`config.mk`:
```
export PLATFORM = ihp-sg13g2
export DESIGN_NAME = icache_l1_flat
export DESIGN_NICKNAME = d
export VERILOG_FILES = /design/src/rtl/icache_l1_if.sv /design/src/rtl/icache_l1.sv /design/src/flat_wrapper.sv
export SDC_FILE = /design/constraint.sdc
export NUM_CORES = 1
export LEC_CHECK = 0
export ABC_AREA = 1
export BUFFER_PORTS_ARGS = -buffer_cell sg13g2_buf_2
export CAP_MARGIN = 25
export CELL_PAD_IN_SITES_DETAIL_PLACEMENT = 1
export CELL_PAD_IN_SITES_GLOBAL_PLACEMENT = 1
export CORE_MARGIN = 18
export CORE_UTILIZATION = 38
export CTS_CLUSTER_SIZE = 6
export DETAILED_ROUTE_END_ITERATION = 10
export PLACE_DENSITY_LB_ADDON = 0.1
export SLEW_MARGIN = 10
export SYNTH_ARGS = -nofsm -noshare
export SYNTH_HDL_FRONTEND = slang
export SYNTH_SLANG_ARGS = --single-unit
```
`constraint.sdc`:
```
create_clock -name clk -period 4.8 [get_ports clk]
set_input_delay 0.24 -clock clk [delete_from_list [all_inputs] [get_ports clk]]
set_output_delay 0.24 -clock clk [all_outputs]
set_load 0.005 [all_outputs]
```
`src/rtl/icache_l1_if.sv`:
```
// icache_l1_if: fetch-side request/response bus and physical-memory line-fill bus for icache_l1.
//   cpu_*  : request (address, stb, cyc) from fetch; line data, resp (hit) and retry back to fetch
//   pmem_* : line-aligned fill address and read strobe to memory; fill line and resp from memory
//   master : the fetch/memory side; slave : the cache
interface icache_l1_if;
   logic [15:0]  cpu_address;
   logic         cpu_action_stb;
   logic         cpu_action_cyc;
   logic [127:0] cpu_rdata;
   logic         cpu_resp;
   logic         cpu_retry;
   logic [15:0]  pmem_address;
   logic         pmem_read;
   logic [127:0] pmem_rdata;
   logic         pmem_resp;
   modport master (
      output cpu_address, cpu_action_stb, cpu_action_cyc, pmem_rdata, pmem_resp,
      input  cpu_rdata, cpu_resp, cpu_retry, pmem_address, pmem_read
   );
   modport slave (
      input  cpu_address, cpu_action_stb, cpu_action_cyc, pmem_rdata, pmem_resp,
      output cpu_rdata, cpu_resp, cpu_retry, pmem_address, pmem_read
   );
endinterface

```
`src/rtl/icache_l1.sv`:
```
// icache_l1: direct-mapped read-only L1 instruction cache returning whole 128-bit lines.
//   clk, rst    : clock and synchronous active-high reset
//   bus         : icache_l1_if.slave (fetch request/response and pmem line fill)
//   hit_count   : saturating count of cycles with cpu_resp=1
//   miss_count  : saturating count of IDLE->FILL transitions
module icache_l1 #(
   parameter int NUM_SETS = 8
) (
   input  logic        clk,
   input  logic        rst,
   icache_l1_if.slave  bus,
   output logic [15:0] hit_count,
   output logic [15:0] miss_count
);
   localparam int IW = $clog2(NUM_SETS);
   localparam int TW = 12 - IW;
   typedef enum logic {IDLE, FILL} state_t;
   state_t              r_state, w_next;
   logic [NUM_SETS-1:0] r_valid;
   logic [TW-1:0]       r_tag [NUM_SETS];
   logic [127:0]        r_data [NUM_SETS];
   logic [11:0]         r_lat;
   logic [15:0]         r_hits, r_misses;
   logic                w_req, w_hit, w_resp, w_miss, w_install;
   logic [IW-1:0]       w_idx, w_lat_idx;
   logic [TW-1:0]       w_tag;
   assign w_req     = bus.cpu_action_stb & bus.cpu_action_cyc;
   assign w_idx     = bus.cpu_address[4 +: IW];
   assign w_tag     = bus.cpu_address[15 -: TW];
   assign w_lat_idx = r_lat[IW-1:0];
   assign w_hit     = r_valid[w_idx] && (r_tag[w_idx] == w_tag);
   always_comb begin
      w_next        = r_state;
      w_resp        = 1'b0;
      w_miss        = 1'b0;
      w_install     = 1'b0;
      bus.pmem_read = 1'b0;
      if (r_state == IDLE) begin
         w_resp = w_req & w_hit;
         w_miss = w_req & ~w_hit;
         w_next = w_miss ? FILL : IDLE;
      end else begin
         bus.pmem_read = 1'b1;
         w_install     = bus.pmem_resp;
         w_next        = bus.pmem_resp ? IDLE : FILL;
      end
   end
   // retry covers both an IDLE miss and any request arriving while a fill is in flight
   assign bus.cpu_resp     = w_resp;
   assign bus.cpu_retry    = w_req & ~w_resp;
   assign bus.cpu_rdata    = r_data[w_idx];
   assign bus.pmem_address = {r_lat, 4'h0};
   assign hit_count        = r_hits;
   assign miss_count       = r_misses;
   always_ff @(posedge clk) begin
      if (rst) begin
         r_state  <= IDLE;
         r_valid  <= '0;
         r_lat    <= '0;
         r_hits   <= '0;
         r_misses <= '0;
      end else begin
         r_state <= w_next;
         if (w_miss) r_lat <= bus.cpu_address[15:4];
         if (w_install) r_valid[w_lat_idx] <= 1'b1;
         if (w_resp && r_hits != 16'hFFFF) r_hits <= r_hits + 16'd1;
         if (w_miss && r_misses != 16'hFFFF) r_misses <= r_misses + 16'd1;
      end
   end
   // line storage needs no reset: valid bits gate every use, and a fill in a reset cycle must not land
   always_ff @(posedge clk) begin
      if (!rst && w_install) begin
         r_data[w_lat_idx] <= bus.pmem_rdata;
         r_tag[w_lat_idx]  <= r_lat[11:IW];
      end
   end
endmodule

```
`src/flat_wrapper.sv`:
```
// flat-port wrapper written by rule: the top's interface ports become plain ports
module icache_l1_flat 
#(
   parameter int NUM_SETS = 8
)
  (clk, rst, hit_count, miss_count, bus_cpu_address, bus_cpu_action_stb, bus_cpu_action_cyc, bus_pmem_rdata, bus_pmem_resp, bus_cpu_rdata, bus_cpu_resp, bus_cpu_retry, bus_pmem_address, bus_pmem_read);
  icache_l1_if bus_i ();
  input  logic clk;
  input  logic rst;
  output logic [15:0] hit_count;
  output logic [15:0] miss_count;
  input wire logic [$bits(bus_i.cpu_address)-1:0] bus_cpu_address;
  input wire logic [$bits(bus_i.cpu_action_stb)-1:0] bus_cpu_action_stb;
  input wire logic [$bits(bus_i.cpu_action_cyc)-1:0] bus_cpu_action_cyc;
  input wire logic [$bits(bus_i.pmem_rdata)-1:0] bus_pmem_rdata;
  input wire logic [$bits(bus_i.pmem_resp)-1:0] bus_pmem_resp;
  output wire logic [$bits(bus_i.cpu_rdata)-1:0] bus_cpu_rdata;
  output wire logic [$bits(bus_i.cpu_resp)-1:0] bus_cpu_resp;
  output wire logic [$bits(bus_i.cpu_retry)-1:0] bus_cpu_retry;
  output wire logic [$bits(bus_i.pmem_address)-1:0] bus_pmem_address;
  output wire logic [$bits(bus_i.pmem_read)-1:0] bus_pmem_read;
  assign bus_i.cpu_address = bus_cpu_address;
  assign bus_i.cpu_action_stb = bus_cpu_action_stb;
  assign bus_i.cpu_action_cyc = bus_cpu_action_cyc;
  assign bus_i.pmem_rdata = bus_pmem_rdata;
  assign bus_i.pmem_resp = bus_pmem_resp;
  assign bus_cpu_rdata = bus_i.cpu_rdata;
  assign bus_cpu_resp = bus_i.cpu_resp;
  assign bus_cpu_retry = bus_i.cpu_retry;
  assign bus_pmem_address = bus_i.pmem_address;
  assign bus_pmem_read = bus_i.pmem_read;
  icache_l1 #(.NUM_SETS(NUM_SETS)) u_core (.clk(clk), .rst(rst), .bus(bus_i), .hit_count(hit_count), .miss_count(miss_count));
endmodule
```
==> results.md, run 1 <==
- DP Wirelength: 163000 um
- Hold Crit Class: input pin to register
- # port buffers: 319
- Drt first pass iters: 5
- Internal power: 21.9 mW
- Complex-gate fraction of the synthesized area: 20.4%
- Residual DRC count: 0
- Main area contributors after synthesis: dfrbpq_1, o21ai_1, nand2_1
- RSZ-0062 raised after global routing: false
- Worst-skew pair later-pin latency: 0.45 ns
- Pwr Density: 217 nW/um2
- Most used DFF post-synth: dfrbpq_1
- Post_cts resized: 0
- Synth Register Bits: 1149
- Fin cells: 8073
- Grt Metal3 use: 15.9%
- Largest family of logic cells by synthesized area: compound AO/OA/AOI/OAI gates
- 1st-iter DRT viols: 1659
- Most frequent cell after synthesis: o21ai_1
- Failing checks: fanout limit
- Root buf cell: buf_16
- Arr. time, crit path: 2.69 ns
- IO Pins: 328
- Antenna violations before repair: 1
- CP max FO: 8
- Synth top area share: 57.4%
- Critical Path RT: 4.56 ns
- Post-CTS Setup Bufs: 0
- TritonCTS clock tree: built
- Clock Pin Slew Worst Setup and Hold Paths: 0.02 ns
- Area delta synth->final: 24.2%
- Final Critical Period: 2.93 ns
- Die area: 296000 um2
- Vias in the first global route: 48400
- Final setup violation count: 0
- Net load switching power: 4.51 mW
- Max-slew headroom: 61.1%
- GRT Overall Usage: 9.32%
- Vias/cell: 5.52
- Largest net degree at the start of global routing: 17
- Die width: 544 um
- Antenna cell count: 0
- Post-Syn Instances: 6156
- Clk sinks: 1149
- First-pass GRT wire length: 333000 um
- Slew Limit Fails: 0
- Post-synth top cells: o21ai_1, nand2_1, dfrbpq_1
- CP Launch Type: input pin
- Cts bufs inserted: 241
- Detail Route Antenna Nets: 0
- H-tree depth: 5
- Maxcap violations: 0
- Post-synthesis mux area share: 2.37%
- Critical Path Sink Type: primary output
- Max VDD drop: 11.8 mV
- # Taps: 0
- Worst-Margin Slew: 0.974 ns
- Total negative slack: 0 ns
- # nets final: 8223
- WL per Instance: 26.9 um
- Clk_skew: 0.0182 ns
- Clock power share: 40.2%
- Register share of total power: 54.2%
- XOR/XNOR Fraction of Synth Area: 0.267%
- Pins over their fanout limit: 1
- GR Util Metal2: 21.8%
- Period utilization: 61.1%
- Post-Syn Area: 98000 um2
- Via count: 44600
- Placeable core area: 257000 um2
- Average size of a mapped cell: 15.9 um2
- Gr busiest metal: Metal2
- Yosys warnings: 1
- Hold-fix buffers, CTS: 21
- Leakage: 8380 nW
- Final Hold Vio Count: 0
- CTS Buffer Depth: 4
- Seq/Total Area, Yosys: 57.4%
- Synth area leader: dfrbpq_1
- Placement Rows: 134
- Status: complete, but fails checks
- Share of cells above drive strength 1: 7.57%
- Metal4 Use GR: 0%
- Initial Util: 38.1%
- Gp weighted congestion: 0.504
- Simple-gate share of the synthesized area: 13.0%
- Combinational power share: 5.6%
- GRT overflow: 0
- Fmax: 0.341 GHz
- Distinct cell type count after synthesis: 30
- Routed WL: 217000 um
- Sw Ratio: 17.1%
- Class of the most critical setup path: input pin to primary output
- Placed insts: 7810
- Die height: 544 um
-- per-stage QoR --
step	area [um2]	power, mW	hold slack, ns	worst slack, ns	util [%]
2_1_floorplan	106000	15.3	0.266	3.17	-
3_3_place_gp	110000	15.8	0.275	1.81	43.0
3_5_place_dp	110000	15.9	0.279	1.75	43.0
4_1_cts	122000	26.5	0.00212	1.76	47.4
5_1_grt	122000	27.2	0.0112	1.55	47.4
6_report	122000	26.4	0.132	1.87	47.4
-- final timing paths --
kind	startpoint	endpoint	slack (ns)	cells past startpoint
max	bus_cpu_address[4]	bus_cpu_rdata[64]	1.87	16
min	bus_pmem_rdata[100]	u_core.r_data[7][100]$_DFFE_PP_	0.13	3
max reg2reg	u_core.r_state$_SDFF_PP0_	u_core.r_data[4][34]$_DFFE_PP_	2.36	7
min reg2reg	u_core.r_data[1][96]$_DFFE_PP_	u_core.r_data[1][96]$_DFFE_PP_	0.28	2
-- critical path, stage by stage --
cell,delay (ns)
buf_2,0.12
inv_2,0.11
buf_1,0.21
buf_1,0.22
buf_1,0.21
buf_1,0.20
buf_1,0.21
buf_1,0.20
buf_1,0.18
buf_1,0.18
buf_1,0.20
a21oi_1,0.07
o21ai_1,0.06
o21ai_1,0.07
mux2_1,0.12
buf_2,0.08
-- registers in the layout (all words and copies together) (netlist names) --
signal,count
u_core.r_data,1024
u_core.r_lat,12
u_core.r_valid,8
u_core.r_tag,72
u_core.miss_count,16
u_core.r_state,1
u_core.hit_count,16
-- routing by layer --
metal / share of wire, % / routed length, um / vias up
Metal3: 46 / 99900 / 215
Metal2: 53 / 116000 / 20400
Metal1: - / - / 24000
Metal4: 0.63 / 1370 / 4
Metal5: 0.0078 / 17 / -
-- layout by cell type (no fill, tap or decap) --
master	count
nor3_2	5
nor3_1	9
nand4_1	12
mux2_1	128
buf_1	670
nand2_1	1220
a21oi_1	292
buf_8	1
a21oi_2	10
buf_16	241
xor2_1	3
nor2_1	290
nand2_2	12
dfrbpq_1	1149
nand2b_1	34
nand3_1	89
and3_1	1
nor2_2	1
o21ai_1	1894
nor2b_1	16
tiehi	1149
buf_2	339
inv_1	464
tielo	4
and2_1	1
xnor2_1	15
inv_2	1
nor2b_2	1
nand3b_1	1
dlygate4sd3_1	21
-- logic make-up (layout without fill, tap and decap cells) --
kind of cell / after synthesis / in the layout
AOI/OAI and AO/OA: 2196 / 2196
DFF: 1149 / 1149
and+or+nand+nor: 1692 / 1692
buffers and inverters: 971 / 1737
muxes: 128 / 128
xor gates and xnor gates: 18 / 18
other: 2 / 1153
-- power groups by stage --
stage | sequential, mW | combinational, mW | clock (mW)
CTS | 14.3 | 1.49 | 10.7
detailed placement | 14.4 | 1.46 | 0
floorplan | 14.3 | 0.998 | 0
global route | 14.3 | 1.71 | 11.1
global placement | 14.4 | 1.42 | 0
finish | 14.3 | 1.48 | 10.6
-- final cells by class --
type | count | area, um2
clock buffer | 242 | 11000
timing repair buffer | 1030 | 8280
inverter | 465 | 2530
sequential | 1149 | 56300
tie | 1153 | 8370
fill | 17700 | 135000
multi-input combinational | 4034 | 35300
No activity file was read; power rests on OpenSTA's default activity.
==> run 2, diff against run 1 <==
- clock period: 4.8 -> 2.7 ns (I/O delays scaled with it)
==> run 2 against run 1 <==
  * The run still ends with fanout limit unresolved
  * Combinational power up 86%
  * Largest cell class unchanged
  * Clock skew down 0.0082 ns
  * Worst setup slack worse by 1.5 ns
  * Clock-buffer cell count unchanged
  * Power up 78%
  * Critical path depth down 2
  * Non-clock buffer count up 162
  * Critical path type unchanged
==> results.md, run 2 (synthesized netlist as in run 1, its figures left out) <==
- Status: complete, but fails checks
- Failing checks: fanout limit
- Die width: 544 um
- Commonest non-fill, non-tap cells in the layout: o21ai_1, nand2_1, dfrbpq_1, tiehi, buf_1
- RSZ-0062 raised after global routing: false
- First-pass GRT wire length: 338000 um
- Largest net degree at the start of global routing: 17
- Metal3 wire length: 98800 um
- Share of cells above drive strength 1: 7.75%
- Vias/cell: 5.50
- Pwr Density: 379 nW/um2
- IO Pins: 328
- GRT Overall Usage: 9.42%
- Clock Pin Slew Worst Setup and Hold Paths: 0.02 ns
- Arr. time, crit path: 2.18 ns
- Metal4 Use GR: 0.00558%
- Pins over their fanout limit: 1
- Leakage: 8300 nW
- Die area: 296000 um2
- H-tree depth: 5
- Fmax: 0.431 GHz
- Max reg flops: 1024
- Grt Metal3 use: 15.7%
- Most flop-heavy register: u_core.r_data
- DP Wirelength: 165000 um
- Final Critical Period: 2.32 ns
- Crit path top cell by count: buf_1
- Area after DPL: 111000 um2
- WL per Instance: 26.7 um
- Biggest registers after layout: u_core.r_data x1024, u_core.r_tag x72
- Cts bufs inserted: 241
- Final Hold Vio Count: 0
- Residual DRC count: 0
- Antenna violations before repair: 2
- # port buffers: 319
- Via count: 45300
- Antenna cell count: 0
- Drt first pass iters: 5
- Total negative slack: 0 ns
- Placement Rows: 134
- Final setup violation count: 0
- Period utilization: 85.9%
- Post_cts resized: 0
- Worst-skew pair later-pin latency: 0.43 ns
- Gp weighted congestion: 0.501
- Slew Limit Fails: 0
- GR Util Metal2: 22.6%
- # nets final: 8385
- Area delta synth->final: 26.6%
- Post-CTS Setup Bufs: 0
- Initial Util: 38.1%
- CP Launch Type: input pin
- Delay of the slowest critical-path stage: 0.27 ns
- DRT Metal2 WL: 120000 um
- Hold Crit Class: input pin to register
- Commonest non-fill, non-tap cell in the layout: o21ai_1
- Placeable core area: 257000 um2
- Class of the most critical setup path: input pin to primary output
- CTS Buffer Depth: 4
- TritonCTS clock tree: built
- Die height: 544 um
- Detail Route Antenna Nets: 0
- CP max FO: 8
- Final Cell Area: 124000 um2
- # Taps: 0
- WL Metal4: 1190 um
- Max-slew headroom: 80.3%
- Max VDD drop: 13.6 mV
- Clk_skew: 0.0101 ns
- 1st-iter DRT viols: 1566
- Clk sinks: 1149
- Gr busiest metal: Metal2
- CP Cell Sequence: buf_2, inv_1, buf_1, buf_1, buf_1, buf_1, buf_1, buf_1, buf_1, a21oi_1, o21ai_1, o21ai_1, mux2_1, buf_2
- Routed WL: 220000 um
- Worst-Margin Slew: 0.494 ns
- Maxcap violations: 0
- Crit-path slowest cell: buf_1
- GRT overflow: 0
- Vias in the first global route: 49000
- Critical Path RT: 2.57 ns
- Root buf cell: buf_16
- Critical Path Sink Type: primary output
-- run 2: metal layers --
metal | share of wire [%] | vias to the layer above
Metal1 | - | 24300
Metal2 | 54 | 20700
Metal3 | 45 | 218
Metal4 | 0.54 | 0
Metal5 | 0 | -
-- run 2: cell type report --
class | count | area [um2]
fill | 17400 | 133000
clock buffer | 242 | 11000
sequential | 1149 | 56300
inverter | 465 | 2530
tie | 1153 | 8370
multi-input combinational | 4034 | 35300
timing repair buffer | 1192 | 10700
-- run 2: final timing paths --
kind / slack [ns] / startpoint / end / cells past startpoint
hold reg to reg: 0.28 / u_core.r_tag[6][3]$_DFFE_PP_ / u_core.r_tag[6][3]$_DFFE_PP_ / 2
hold / removal: 0.11 / bus_pmem_rdata[108] / u_core.r_data[6][108]$_DFFE_PP_ / 3
setup reg to reg: 0.42 / u_core.miss_count[0]$_SDFFE_PP0P_ / u_core.miss_count[0]$_SDFFE_PP0P_ / 12
setup / recovery: 0.38 / bus_cpu_address[6] / bus_cpu_rdata[22] / 14
-- run 2: per-stage QoR --
| stage | util, % | hold WS [ns] | power (mW) | setup slack [ns] | std cells |
|---|---|---|---|---|---|
| 2_1_floorplan | - | 0.266 | 27.2 | 1.07 | 7307 |
| 3_3_place_gp | 43.1 | 0.276 | 28.1 | 0.186 | 7853 |
| 3_5_place_dp | 43.1 | 0.279 | 28.2 | 0.172 | 7853 |
| 4_1_cts | 48.3 | 0.0129 | 47.3 | 0.338 | 8235 |
| 5_1_grt | 48.3 | 0.00536 | 48.5 | 0.116 | 8235 |
| 6_report | 48.3 | 0.115 | 47.0 | 0.381 | 8235 |
-- run 2: repair_timing --
action	CTS	global route
endpoints found under the hold margin	991	0
hold buffers	140	0
setup endpoints to repair	0	0
-- run 2: power by group --
part / switching, mW / internal (mW)
Clock: 5.88 / 13.0
Combinational: 1.69 / 1.06
Sequential: 0.458 / 24.9
-- run 2: worst max-delay path: cells and delay by family --
kind / cells / cell delay, ns
AO/OA/AOI/OAI: 3 / 0.20
buffers and inverters: 10 / 1.70
multiplexers: 1 / 0.13
